==> src/rtl/alu_seq_ctrl_pkg.sv <==
// Shared opcodes, ALU control codes and FSM states for the ALU sequencer.
// Optional multiply support is enabled by defining ALU_SEQ_MUL_EN.
package alu_seq_ctrl_pkg;

  localparam logic [2:0] OP_ADD = 3'd0;
  localparam logic [2:0] OP_SUB = 3'd1;
  localparam logic [2:0] OP_AND = 3'd2;
  localparam logic [2:0] OP_OR  = 3'd3;
  localparam logic [2:0] OP_SLT = 3'd4;
  localparam logic [2:0] OP_MUL = 3'd5;

  localparam logic [3:0] ALUC_ADD = 4'b0010;
  localparam logic [3:0] ALUC_SUB = 4'b0110;
  localparam logic [3:0] ALUC_AND = 4'b0000;
  localparam logic [3:0] ALUC_OR  = 4'b0001;
  localparam logic [3:0] ALUC_SLT = 4'b0111;

  typedef enum logic [1:0] {
    S_IDLE,
    S_EXEC,
    S_MUL,
    S_RESP
  } state_t;

  function automatic logic [3:0] op_to_aluc(input logic [2:0] op);
    logic [3:0] c;
    case (op)
      OP_SUB:  c = ALUC_SUB;
      OP_AND:  c = ALUC_AND;
      OP_OR:   c = ALUC_OR;
      OP_SLT:  c = ALUC_SLT;
      default: c = ALUC_ADD;
    endcase
    return c;
  endfunction

endpackage

==> src/rtl/alu_seq_ctrl_rr_arb2.sv <==
// Two-way round-robin arbiter; last_grant holds the index of the most recent winner.
module rr_arb2 (
  input  logic       clk,
  input  logic       rst_n,
  input  logic [1:0] req,
  input  logic       advance,
  output logic [1:0] gnt
);

  logic last_grant;

  always_comb begin
    gnt = '0;
    case (req)
      2'b01:   gnt = 2'b01;
      2'b10:   gnt = 2'b10;
      2'b11:   gnt = last_grant ? 2'b01 : 2'b10;
      default: gnt = '0;
    endcase
  end

  // Reset to 1 so requester 0 wins the first tie.
  always_ff @(posedge clk or negedge rst_n) begin
    if (!rst_n)
      last_grant <= 1'b1;
    else if (advance && (|gnt))
      last_grant <= gnt[1];
  end

endmodule

==> src/rtl/alu_seq_ctrl.sv <==
// Shares one combinational ALU between two requesters with round-robin arbitration.
// Define ALU_SEQ_MUL_EN to build the shift-add multiply (op 5); otherwise op 5 is illegal.
module alu_seq_ctrl #(
  parameter int W         = 32,
  parameter int MUL_ITERS = 32
) (
  input  logic         clk,
  input  logic         rst_n,
  input  logic         req0_valid,
  output logic         req0_ready,
  input  logic [2:0]   req0_op,
  input  logic [W-1:0] req0_a,
  input  logic [W-1:0] req0_b,
  input  logic         req1_valid,
  output logic         req1_ready,
  input  logic [2:0]   req1_op,
  input  logic [W-1:0] req1_a,
  input  logic [W-1:0] req1_b,
  output logic         resp_valid,
  input  logic         resp_ready,
  output logic         resp_id,
  output logic [W-1:0] resp_result,
  output logic         resp_zf,
  output logic         resp_err,
  output logic [W-1:0] alu_op1,
  output logic [W-1:0] alu_op2,
  output logic [3:0]   alu_ctrl,
  input  logic [W-1:0] alu_result,
  input  logic         alu_zf
);
  import alu_seq_ctrl_pkg::*;

  if (MUL_ITERS != W) begin : g_bad_iters
    $error("MUL_ITERS must equal W");
  end

  state_t       state, state_nxt;
  logic [2:0]   op_q;
  logic [W-1:0] a_q, b_q;
  logic [1:0]   gnt;
  logic         idle, accept, sel_id, sel_legal;
  logic [2:0]   sel_op;
  logic [W-1:0] sel_a, sel_b;

  assign idle       = (state == S_IDLE);
  assign accept     = idle && (|gnt);
  assign req0_ready = idle && gnt[0];
  assign req1_ready = idle && gnt[1];
  assign resp_valid = (state == S_RESP);

  assign sel_id = gnt[1];
  assign sel_op = sel_id ? req1_op : req0_op;
  assign sel_a  = sel_id ? req1_a  : req0_a;
  assign sel_b  = sel_id ? req1_b  : req0_b;

  rr_arb2 u_arb (
    .clk     (clk),
    .rst_n   (rst_n),
    .req     ({req1_valid, req0_valid}),
    .advance (accept),
    .gnt     (gnt)
  );

`ifdef ALU_SEQ_MUL_EN
  localparam int CW = $clog2(MUL_ITERS);
  logic [CW-1:0] cnt;
  logic [W-1:0]  acc, mcand, mplier;
  logic          mul_last;

  assign mul_last  = (cnt == CW'(MUL_ITERS - 1));
  assign sel_legal = (sel_op <= OP_MUL);

  always_ff @(posedge clk or negedge rst_n) begin
    if (!rst_n) begin
      cnt    <= '0;
      acc    <= '0;
      mcand  <= '0;
      mplier <= '0;
    end else if (accept) begin
      cnt    <= '0;
      acc    <= '0;
      mcand  <= sel_a;
      mplier <= sel_b;
    end else if (state == S_MUL) begin
      cnt    <= cnt + CW'(1);
      acc    <= alu_result;
      mcand  <= mcand << 1;
      mplier <= mplier >> 1;
    end
  end
`else
  assign sel_legal = (sel_op <= OP_SLT);
`endif

  always_ff @(posedge clk or negedge rst_n) begin
    if (!rst_n)
      state <= S_IDLE;
    else
      state <= state_nxt;
  end

  always_comb begin
    state_nxt = state;
    case (state)
      S_IDLE: begin
        if (accept) begin
          if (!sel_legal)
            state_nxt = S_RESP;
`ifdef ALU_SEQ_MUL_EN
          else if (sel_op == OP_MUL)
            state_nxt = S_MUL;
`endif
          else
            state_nxt = S_EXEC;
        end
      end
      S_EXEC: state_nxt = S_RESP;
`ifdef ALU_SEQ_MUL_EN
      S_MUL:  if (mul_last) state_nxt = S_RESP;
`endif
      S_RESP: if (resp_ready) state_nxt = S_IDLE;
      default: state_nxt = S_IDLE;
    endcase
  end

  always_comb begin
    alu_op1  = '0;
    alu_op2  = '0;
    alu_ctrl = ALUC_ADD;
    case (state)
      S_EXEC: begin
        alu_op1  = a_q;
        alu_op2  = b_q;
        alu_ctrl = op_to_aluc(op_q);
      end
`ifdef ALU_SEQ_MUL_EN
      S_MUL: begin
        alu_op1 = acc;
        alu_op2 = mplier[0] ? mcand : '0;
      end
`endif
      default: ;
    endcase
  end

  // Illegal ops preload result 0 / zf 1; legal ops overwrite them before RESP.
  always_ff @(posedge clk or negedge rst_n) begin
    if (!rst_n) begin
      op_q        <= '0;
      a_q         <= '0;
      b_q         <= '0;
      resp_id     <= 1'b0;
      resp_result <= '0;
      resp_zf     <= 1'b0;
      resp_err    <= 1'b0;
    end else begin
      case (state)
        S_IDLE: begin
          if (accept) begin
            op_q        <= sel_op;
            a_q         <= sel_a;
            b_q         <= sel_b;
            resp_id     <= sel_id;
            resp_err    <= !sel_legal;
            resp_result <= '0;
            resp_zf     <= 1'b1;
          end
        end
        S_EXEC: begin
          resp_result <= alu_result;
          resp_zf     <= alu_zf;
        end
`ifdef ALU_SEQ_MUL_EN
        S_MUL: begin
          if (mul_last) begin
            resp_result <= alu_result;
            resp_zf     <= (alu_result == '0);
          end
        end
`endif
        default: ;
      endcase
    end
  end

endmodule

==> config.mk <==
export PLATFORM = ihp-sg13g2
export DESIGN_NAME = alu_seq_ctrl
export DESIGN_NICKNAME = d
export VERILOG_FILES = /design/src/rtl/alu_seq_ctrl_pkg.sv /design/src/rtl/alu_seq_ctrl_rr_arb2.sv /design/src/rtl/alu_seq_ctrl.sv
export SDC_FILE = /design/constraint.sdc
export NUM_CORES = 1
export LEC_CHECK = 0
export BUFFER_PORTS_ARGS = -buffer_cell sg13g2_buf_2
export CAP_MARGIN = 10
export CORE_ASPECT_RATIO = 1.1
export CORE_UTILIZATION = 32
export CTS_CLUSTER_SIZE = 4
export DETAILED_ROUTE_END_ITERATION = 8
export HOLD_SLACK_MARGIN = 0.1
export PLACE_DENSITY = 0.66
export SETUP_SLACK_MARGIN = 0.15
export SYNTH_ARGS = -nofsm -noshare
export SYNTH_HDL_FRONTEND = slang
export SYNTH_SLANG_ARGS = --single-unit
export TNS_END_PERCENT = 20
==> constraint.sdc <==
create_clock -name clk -period 1.05 [get_ports clk]
set_input_delay 0.2625 -clock clk [delete_from_list [all_inputs] [get_ports clk]]
set_output_delay 0.2625 -clock clk [all_outputs]
set_load 0.02 [all_outputs]
==> results of run 1 <==
worst reg2reg max path, stage delays in order, from the launching register on:
cell	delay (ns)
dfrbpq_2	0.20
inv_2	0.04
nor2_2	0.07
buf_8	0.10
buf_16	0.08
buf_1	0.11
buf_8	0.10
buf_2	0.11
a22oi_1	0.09
inv_1	0.05
path summary, 6_finish.rpt:
kind                                               to  slack (ns)  cells after the start
hold / removal             resp_result[2]$_DFFE_PN0P_        0.14                      3
min in group asynchronous         b_q[17]$_DFFE_PN0P_        0.27                      2
hold reg to reg                    b_q[7]$_DFFE_PN0P_        0.28                      2
setup / recovery                          alu_ctrl[0]       -0.28                      7
setup reg to reg           resp_result[6]$_DFFE_PN0P_       -0.01                      9
max in group asynchronous         a_q[11]$_DFFE_PN0P_        0.48                      3
placed cells by master (no fill, tap or decap):
master | Yosys | routed
a21o_1 | 3 | 3
a21oi_1 | 2 | 2
a22oi_1 | 80 | 80
and2_1 | 65 | 46
and2_2 | 0 | 19
and3_2 | 0 | 2
buf_1 | 1 | 34
buf_16 | 0 | 35
buf_2 | 9 | 233
buf_4 | 5 | 6
buf_8 | 24 | 93
dfrbpq_1 | 105 | 87
dfrbpq_2 | 0 | 18
dlygate4sd3_1 | 0 | 22
inv_1 | 34 | 41
inv_2 | 1 | 1
mux2_1 | 39 | 39
nand2_1 | 103 | 77
nand2_2 | 1 | 27
nand2b_1 | 1 | 1
nand2b_2 | 1 | 1
nand3_1 | 1 | 1
nor2_1 | 2 | 1
nor2_2 | 1 | 2
nor2b_1 | 2 | 1
nor2b_2 | 0 | 1
nor3_1 | 1 | 1
nor4_2 | 0 | 1
o21ai_1 | 4 | 4
tielo | 1 | 1
xnor2_1 | 1 | 1
stage by stage:
stage | instances | TNS [ns] | hold slack [ns] | setup WS (ns) | total power, mW
after floorplan | 490 | 0 | 0.259 | 0.139 | 12.6
after global placement | 817 | -7.90 | 0.269 | -0.0991 | 15.1
after detailed placement | 817 | -7.65 | 0.272 | -0.102 | 15.2
after CTS | 854 | -24.30 | 0.121 | -0.367 | 20.3
after global routing | 881 | -21.74 | 0.101 | -0.329 | 22.6
final | 881 | -16.88 | 0.142 | -0.277 | 21.7
state kept, by name (all words and copies together), names as in the netlist:
register / cells
a_q: 32
b_q: 32
op_q: 3
resp_err: 1
resp_id: 1
resp_result: 32
resp_zf: 1
state: 2
u_arb.last_grant: 1
metal layers:
metal | track usage | vias to the layer above | routed length [um]
Metal1 | - | 2502 | -
Metal2 | 0.185 | 2223 | 14200
Metal3 | 0.129 | 41 | 11200
Metal4 | 0 | 0 | 136
Metal5 | 0 | - | 0
power breakdown:
part / internal, mW / switching, mW
sequential: 8.05 / 0.686
combinational: 5.53 / 3.80
clock: 2.39 / 1.22
total: 16.0 / 5.71
kinds of logic (layout without fill, tap and decap cells):
family,after synthesis,after routing,share of synthesized area
AO/OA/AOI/OAI,89,89,0.104
AND/OR/NAND/NOR,181,181,0.159
XOR/XNOR,1,1,0.00157
flip-flops,105,105,0.558
other,1,1,0.000787
buffers and inverters,74,465,0.0997
multiplexers,39,39,0.0767
layout make-up:
type | instances | area [sq um]
Tie cell | 1 | 7.26
Sequential cell | 105 | 5180
Timing Repair Buffer | 398 | 5780
Inverter | 35 | 192
Clock buffer | 25 | 807
Multi-Input combinational cell | 310 | 3300
Clock inverter | 7 | 38.1
Fill cell | 1453 | 12700
timing repair:
item	CTS	global route
gates cloned	0	0
endpoints found under the hold margin	0	17
hold buffers	0	22
resized for setup	87	95
pin swaps	28	14
endpoints found under the setup margin	172	204
setup buffers	5	5
==> flow_summary_export.csv, run 1 <==
group,metric,value,unit
outcome,status,"complete, but fails checks",
outcome,violations,"max-fanout violations, negative setup slack",
cts,clk_latency,0.31,ns
final_layout,fin_area,15300,sq um
final_layout,area_delta_synth_final,65.9,%
route,drtAntennaViolNets,0,
setup_path,cpPeakStageDelay,0.20,ns
setup_path,startpoint,"state[0]$_DFFE_PN0P_",
yosys,ys.flop_type,"dfrbpq_1",
power,peakVddDrop,50.6,mV
sta,rsz0062_at_grt,"yes",
sta,drv_fanout,1,
cts,ctsRootBufferMaster,"buf_8",
sta,slew_headroom,0.912,
setup_path,critPathMaxFanout,8,
sta,finalHoldViolCount,0,
route,dr.pass1.iters,4,
power,total_leakage_power,983,nW
global_routing,antenna_found_initial,0,
global_routing,grt_pass1_vias,5077,
min_path,hold_class,"in -> reg",
cts,tritoncts,"done",
placement,port_buffers,276,
yosys,yosys.area.top_type_share,0.558,
global_routing,grt_util_all_layers,0.0772,
route,drcViolationCount,0,
min_path,worstHoldStart,"alu_result[2]",
placement,hpwl,20.0,mm
cts,htreeDepth,4,
global_routing,grt_max_degree,17,
cts,clk_pin_slew,0.03,ns
setup_path,r2r-start,"state[0]$_DFFE_PN0P_",
setup_path,crit_slowest_cell,"dfrbpq_2",
setup_path,critPathBufInv,5,
route,vias,4766,
route,vias_per_cell,5.41,
sta,min_period_over_period,1.26,
setup_path,required,0.79,ns
yosys,synth_common_cells,"105 x dfrbpq_1, 103 x nand2_1, 80 x a22oi_1, 65 x and2_1, 39 x mux2_1",
global_routing,grt-ovfl-total,0,
die,core,28000,sq um
yosys,syn_avg_cell_area,18.8,sq um
setup_path,end_kind,"primary output",
sta,worstMarginPinSlew,0.220,ns
sta,fin_ws,-0.277,ns
setup_path,crit_chain,"inv_2 > nor2_2 > buf_8 > buf_16 > buf_16 > nor2b_2 > buf_8",
placement,placed_cell_area,12200,sq um
yosys,synthCells,490,
route,routed_wl,25.6,mm
global_routing,grt_pass1_wl,36.4,mm
setup_path,critPathKind,"reg -> out",
yosys,synth_cell_types,26,
flow_run,max_cap_viol_count,0,
sta,fmax,753,MHz
sta,maxSlewViolCount,0,
cts,numCtsBuffers,17,
die,initial_core_util,0.329,
die,nWellTaps,0,
sta,setup_viol,76,
cts,clock-sinks,105,
die,die_area,42000,sq um
placement,gp_congestion,0.594,
die,rows,46,
yosys,synthesis.nets,662,
yosys,synth_area_leaders,"dfrbpq_1 56%, a22oi_1 9.4%, nand2_1 8.1%",
die,die_y,213,um
cts,clock_path_buffers,2,
yosys,syn_area,9230,sq um
die,die_w,197,um
yosys,yosysSeqAreaShare,0.558,
final_layout,drive_above_1_share,0.498,
yosys,synth_most_common_cell,"dfrbpq_1",
setup_path,startpoint_type,"flop",
final_layout,fin_nets,1040,
die,io_pins,278,
yosys,yosys_warnings,1,
route,drt_iter0_markers,149,
final_layout,utilization,0.546,
setup_path,critPathArrivalTime,1.06,ns
yosys,ys_ff_latch,105,
setup_path,cp_top_family,"buffers and inverters",
power,p_per_area,1420,nW/um^2
route,wire_per_inst,29.0,um
final_layout,diodes,0,
sta,finClkSkew,0.0213,ns
sta,finalCriticalPeriod,1.33,ns
yosys,yosysTopAreaCell,"dfrbpq_1",
(Power assumes the default switching activity.)
==> run 2: changes to the inputs <==
--- a/config.mk
+++ b/config.mk
@@ -6,9 +6,10 @@
 export NUM_CORES = 1
 export LEC_CHECK = 0
 export BUFFER_PORTS_ARGS = -buffer_cell sg13g2_buf_2
-export CAP_MARGIN = 10
+export CAP_MARGIN = 20
 export CORE_ASPECT_RATIO = 1.1
 export CORE_UTILIZATION = 32
+export CTS_BUF_LIST = sg13g2_buf_2
 export CTS_CLUSTER_SIZE = 4
 export DETAILED_ROUTE_END_ITERATION = 8
 export HOLD_SLACK_MARGIN = 0.1
==> run 2 against run 1 <==
- the run still ends with max-fanout violations, negative setup slack unresolved
- global-route usage is 1.8 points higher
- first-iteration DRC count is 110% higher
- non-clock buffer count is 115 higher
- worst setup slack worse by 0.087 ns
- combinational power is 6.0% higher
- clock power is 61% lower
- clock skew is 0.00093 ns higher
- largest power group unchanged
- cell count is 13% higher
- register-to-register slack worse by 0.10 ns
==> flow_summary_export.csv, run 2 (synthesis results as in run 1) <==
group,metric,value,unit
flow_run,max_cap_viol_count,0,
cts,clk_latency,0.39,ns
cts,numCtsBuffers,17,
sta,finalHoldViolCount,0,
min_path,worstHoldStart,"req0_a[21]",
final_layout,nFillCells,1293,
sta,fin_ws,-0.364,ns
sta,drv_fanout,1,
placement,hpwl,20.0,mm
sta,finalCriticalPeriod,1.41,ns
setup_path,startpoint_type,"flop",
setup_path,cpMostUsedCell,"buf_8",
sta,maxSlewViolCount,0,
final_layout,final_common_cell,"buf_2",
sta,fmax,707,MHz
final_layout,reg_top3,"a_q x32, b_q x32, resp_result x32",
setup_path,required,0.79,ns
sta,setup_viol,131,
cts,clock-sinks,105,
route,drcViolationCount,0,
cts,tritoncts,"done",
setup_path,crit_slowest_cell,"dfrbpq_2",
global_routing,grt_pass1_vias,5802,
setup_path,end_kind,"primary output",
final_layout,drive_above_1_share,0.447,
setup_path,critPathMaxFanout,8,
sta,rsz0062_at_grt,"yes",
final_layout,layout_common_cells,"244 x buf_2, 132 x dlygate4sd3_1, 124 x buf_8, 100 x nand2_1, 80 x a22oi_1",
placement,placed_cells,817,
placement,gp_congestion,0.594,
final_layout,fin_cells,996,
sta,worstMarginPinSlew,0.222,ns
final_layout,seqCellArea,5190,sq um
die,rows,46,
route,drtAntennaViolNets,0,
final_layout,multi_input_area,3230,sq um
global_routing,grt-ovfl-total,0,
die,nWellTaps,0,
setup_path,r2r_end,"b_q[2]$_DFFE_PN0P_",
cts,htreeDepth,4,
placement,port_buffers,276,
setup_path,r2r-start,"state[0]$_DFFE_PN0P_",
sta,tns,-26.13,ns
route,drt_iter0_markers,307,
final_layout,utilization,0.593,
route,routed_wl,31.3,mm
setup_path,rrSetupSlack,-0.11,ns
route,vias,5647,
setup_path,critPathKind,"reg -> out",
cts,clock_path_buffers,2,
min_path,hold-path-cell-count,3,
sta,min_period_over_period,1.35,
power,p_per_area,1200,nW/um^2
final_layout,diodes,0,
power,peakVddDrop,15.7,mV
outcome,status,"complete, but fails checks",
cts,ctsRootBufferMaster,"buf_2",
die,initial_core_util,0.329,
outcome,violations,"max-fanout violations, negative setup slack",
min_path,hold_class,"in -> reg",
sta,finClkSkew,0.0222,ns
min_path,hold_path_end,"a_q[21]$_DFFE_PN0P_",
global_routing,grt_max_degree,17,
global_routing,antenna_found_initial,0,
setup_path,crit_chain,"inv_2 > nor2_2 > buf_8 > buf_8 > buf_8 > and2_1 > buf_8",
die,io_pins,278,
final_layout,fin_nets,1155,
die,die_w,197,um
die,die_y,213,um
setup_path,reg2regPathDepth,9,
power,total_leakage_power,941,nW
setup_path,critPathArrivalTime,1.15,ns
setup_path,cpPeakStageDelay,0.22,ns
route,vias_per_cell,5.67,
global_routing,grt_util_all_layers,0.0952,
route,wire_per_inst,31.4,um
route,dr.pass1.iters,5,
die,core,28000,sq um
cts,clk_pin_slew,0.09,ns
sta,slew_headroom,0.911,
global_routing,grt_pass1_wl,44.1,mm
die,die_area,42000,sq um
final_layout,area_delta_synth_final,80.4,%
## run 2: timing repair
action / in CTS / in global routing
endpoints found under the hold margin: 83 / 1
setup buffers: 10 / 5
resized for setup: 134 / 64
gates cloned: 0 / 0
pin swaps: 40 / 30
hold buffers: 130 / 2
endpoints found under the setup margin: 207 / 209
## run 2: through the flow
stage / cell area, sq um / setup WS (ns) / hold WS (ns) / power [mW]
CTS: 16000 / -0.459 / 0.125 / 18.8
floorplan: 9290 / 0.139 / 0.259 / 12.6
global placement: 12200 / -0.0991 / 0.269 / 15.1
global route: 16600 / -0.479 / 0.103 / 20.9
detailed placement: 12200 / -0.102 / 0.272 / 15.2
finish: 16600 / -0.364 / 0.167 / 20.0
## run 2: report_power, final
group / switching, mW / internal (mW) / total, mW
logic: 3.94 / 5.95 / 9.89
registers: 0.700 / 7.99 / 8.69
clock network: 0.930 / 0.482 / 1.41
## run 2: worst max-delay path: cells and delay by family (launching register included)
family / cells / cell delay (ns)
buffers and inverters: 5 / 0.37
DFF: 1 / 0.22
and+or+nand+nor: 2 / 0.19
## run 2: how the worst max path moves through the flow
stage          slack (ns)  cells past startpoint                   to                 start
2_1_floorplan        0.14                      6          alu_op2[21]  state[1]$_DFFE_PN0P_
3_3_place_gp         -0.1                      6  a_q[29]$_DFFE_PN0P_            req0_valid
3_5_place_dp        -0.10                      6  a_q[24]$_DFFE_PN0P_            req1_valid
4_1_cts             -0.46                      6          alu_ctrl[0]  state[0]$_DFFE_PN0P_
5_1_grt             -0.48                      7          alu_op2[14]  state[0]$_DFFE_PN0P_
6_report            -0.36                      7          alu_op2[14]  state[0]$_DFFE_PN0P_
## run 2: cell type report
cell class | count | share of cell area
clock inverter | 7 | 0.00229
multi-input combinational | 310 | 0.194
sequential | 105 | 0.312
timing repair buffer | 513 | 0.466
inverter | 35 | 0.0116
clock buffer | 25 | 0.0136
tie | 1 | 0.000436
## run 2: routing by layer
| layer | track usage | wire (um) | up-vias |
|---|---|---|---|
| Metal3 | 0.138 | 12500 | 234 |
| Metal4 | 0.0139 | 2200 | 0 |
| Metal1 | - | - | 2725 |
| Metal2 | 0.242 | 16600 | 2688 |
| Metal5 | 0 | 0 | - |
==> run 3: changes to the inputs <==
--- a/config.mk
+++ b/config.mk
@@ -5,15 +5,15 @@
 export SDC_FILE = /design/constraint.sdc
 export NUM_CORES = 1
 export LEC_CHECK = 0
-export BUFFER_PORTS_ARGS = -buffer_cell sg13g2_buf_2
 export CAP_MARGIN = 20
 export CORE_ASPECT_RATIO = 1.1
 export CORE_UTILIZATION = 32
 export CTS_BUF_LIST = sg13g2_buf_2
 export CTS_CLUSTER_SIZE = 4
 export DETAILED_ROUTE_END_ITERATION = 8
+export DONT_BUFFER_PORTS = 1
 export HOLD_SLACK_MARGIN = 0.1
-export PLACE_DENSITY = 0.66
+export PLACE_DENSITY = 0.55
 export SETUP_SLACK_MARGIN = 0.15
 export SYNTH_ARGS = -nofsm -noshare
 export SYNTH_HDL_FRONTEND = slang
==> run 3 against run 2 <==
- the flow still finishes with violations (max-fanout violations, negative setup slack)
- sequential share of layout area up 7.6 points
- count of clock-buffer cells in the layout down 8
- first-iteration DRC count down 25%
- final area down 19%
- critical path depth down 1
- combinational power down 32%
- highest routed layer is now Metal5
==> flow_summary_export.csv, run 3 (synthesis results as in run 1) <==
group,metric,value,unit
die,initial_core_util,0.329,
outcome,violations,"max-fanout violations, negative setup slack",
cts,clk_pin_slew,0.08,ns
outcome,status,"complete, but fails checks",
placement,gp_congestion,0.602,
die,core,28000,sq um
min_path,hold_class,"in -> async",
route,drcViolationCount,0,
power,peakVddDrop,20.5,mV
die,die_y,213,um
sta,rsz0062_at_grt,"yes",
cts,numCtsBuffers,17,
final_layout,utilization,0.478,
cts,ctsRootBufferMaster,"buf_2",
final_layout,layout_common_cells,"170 x dlygate4sd3_1, 101 x nand2_1, 80 x a22oi_1, 71 x dfrbpq_1, 65 x and2_2",
global_routing,busiest_layer,"Metal2",
setup_path,end_kind,"primary output",
setup_path,cp_top_family,"buffers and inverters",
setup_path,critPathArrivalTime,1.13,ns
placement,port_buffers,0,
setup_path,cpMostUsedCell,"buf_16",
global_routing,use_metal2,0.190,
global_routing,metal3_usage,0.112,
setup_path,critPathBufInv,4,
final_layout,area_delta_synth_final,45.4,%
cts,clk_latency,0.37,ns
final_layout,diodes,0,
route,metal4_length,1.39,mm
sta,maxSlewViolCount,0,
setup_path,crit_chain,"buf_1 > nor2_2 > and3_1 > buf_8 > buf_16 > buf_16",
sta,finalCriticalPeriod,1.39,ns
final_layout,fin_area,13400,sq um
die,die_w,197,um
die,die_area,42000,sq um
route,vias_per_cell,6.30,
setup_path,critPathMaxFanout,7,
setup_path,required,0.79,ns
global_routing,grt_max_degree,74,
sta,fmax,717,MHz
sta,slew_headroom,0.896,
power,p_per_area,1260,nW/um^2
global_routing,grt_util_all_layers,0.0743,
route,metal2Wirelength,14.4,mm
die,io_pins,278,
final_layout,reg_top3,"a_q x32, b_q x32, resp_result x32",
global_routing,antenna_found_initial,0,
route,drt_iter0_markers,230,
placement,placed_cell_area,9610,sq um
final_layout,drive_above_1_share,0.267,
final_layout,final_common_cell,"dlygate4sd3_1",
cts,tritoncts,"done",
sta,fin_ws,-0.344,ns
flow_run,max_cap_viol_count,0,
sta,setup_viol,100,
global_routing,grt-ovfl-total,0,
power,total_leakage_power,1070,nW
route,routed_wl,27.1,mm
setup_path,cpPeakStageDelay,0.21,ns
global_routing,grt_pass1_wl,34.4,mm
die,rows,46,
sta,min_period_over_period,1.33,
global_routing,grt_pass1_vias,4303,
global_routing,metal4_usage,0.00426,
final_layout,fin_nets,889,
cts,htreeDepth,4,
route,wire_per_inst,37.5,um
setup_path,critPathKind,"reg -> out",
sta,worstMarginPinSlew,0.260,ns
route,drtAntennaViolNets,0,
setup_path,crit_slowest_cell,"dfrbpq_2",
placement,place_worst_setup_slack,-0.0739,ns
route,route.metal3.wl,11.3,mm
placement,hpwl,17.2,mm
sta,drv_fanout,1,
die,nWellTaps,0,
cts,clock-sinks,105,
sta,whs,0.0381,ns
sta,finalHoldViolCount,0,
setup_path,startpoint_type,"flop",
final_layout,fin_cells,722,
sta,finClkSkew,0.0132,ns
route,vias,4548,
route,dr.pass1.iters,4,
cts,clock_path_buffers,2,
placement,placed_cells,508,
run 3: cell count changes in the layout (fill, tap and decap cells not counted), moves of 6 or more:
cell	change
dfrbpq_1	-6
buf_2	-210
dlygate4sd3_1	+38
buf_1	-14
and2_1	-44
buf_4	+8
buf_16	+11
and2_2	+44
dfrbpq_2	+6
buf_8	-107
run 3: path summary, 6_finish.rpt:
check                                          start                    to  slack, ns  cells past startpoint
worst max-delay path            state[0]$_DFFE_PN0P_            req0_ready      -0.34                      6
worst min-delay path                           rst_n   a_q[22]$_DFFE_PN0P_       0.04                      0
worst max register to register  state[0]$_DFFE_PN0P_   b_q[15]$_DFFE_PN0P_      -0.10                     10
worst min register to register    a_q[4]$_DFFE_PN0P_    a_q[4]$_DFFE_PN0P_       0.30                      2
max in group asynchronous                      rst_n   a_q[25]$_DFFE_PN0P_       0.16                      4
min in group clk                          req1_op[1]  resp_err$_DFFE_PN0P_       0.18                      3
run 3: final cells by class:
cell class,instances,area (sq um)
Clock buffer,17,154
Sequential cell,105,5210
Clock inverter,7,38.1
Multi-Input combinational cell,310,3290
Fill cell,1487,14600
Timing Repair Buffer,247,4530
Tie cell,1,7.26
Inverter,35,192
run 3: what timing repair did:
action,4_1_cts,5_1_grt
hold buffers,109,61
setup buffers,9,5
pin swaps,99,23
hold endpoints to repair,120,55
gates resized for setup,119,33
endpoints found under the setup margin,202,239
run 3: power by group:
| group | internal, mW | switching [mW] | total, mW |
|---|---|---|---|
| clock network | 0.339 | 0.875 | 1.21 |
| logic | 3.73 | 2.98 | 6.71 |
| registers | 8.02 | 1.03 | 9.05 |
run 3: metrics by stage:
stage	total power, mW	TNS (ns)
4_1_cts	16.4	-32.43
6_report	17.0	-22.73
3_5_place_dp	14.2	-2.01
3_3_place_gp	14.0	-0.872
5_1_grt	17.7	-33.31
2_1_floorplan	12.6	0
run 3: metal layers:
layer   part of all wire  vias to the layer above
Metal2              0.53                     2200
Metal4             0.052                        2
Metal3              0.42                      161
Metal5           0.00041                        -
Metal1                 -                     2185
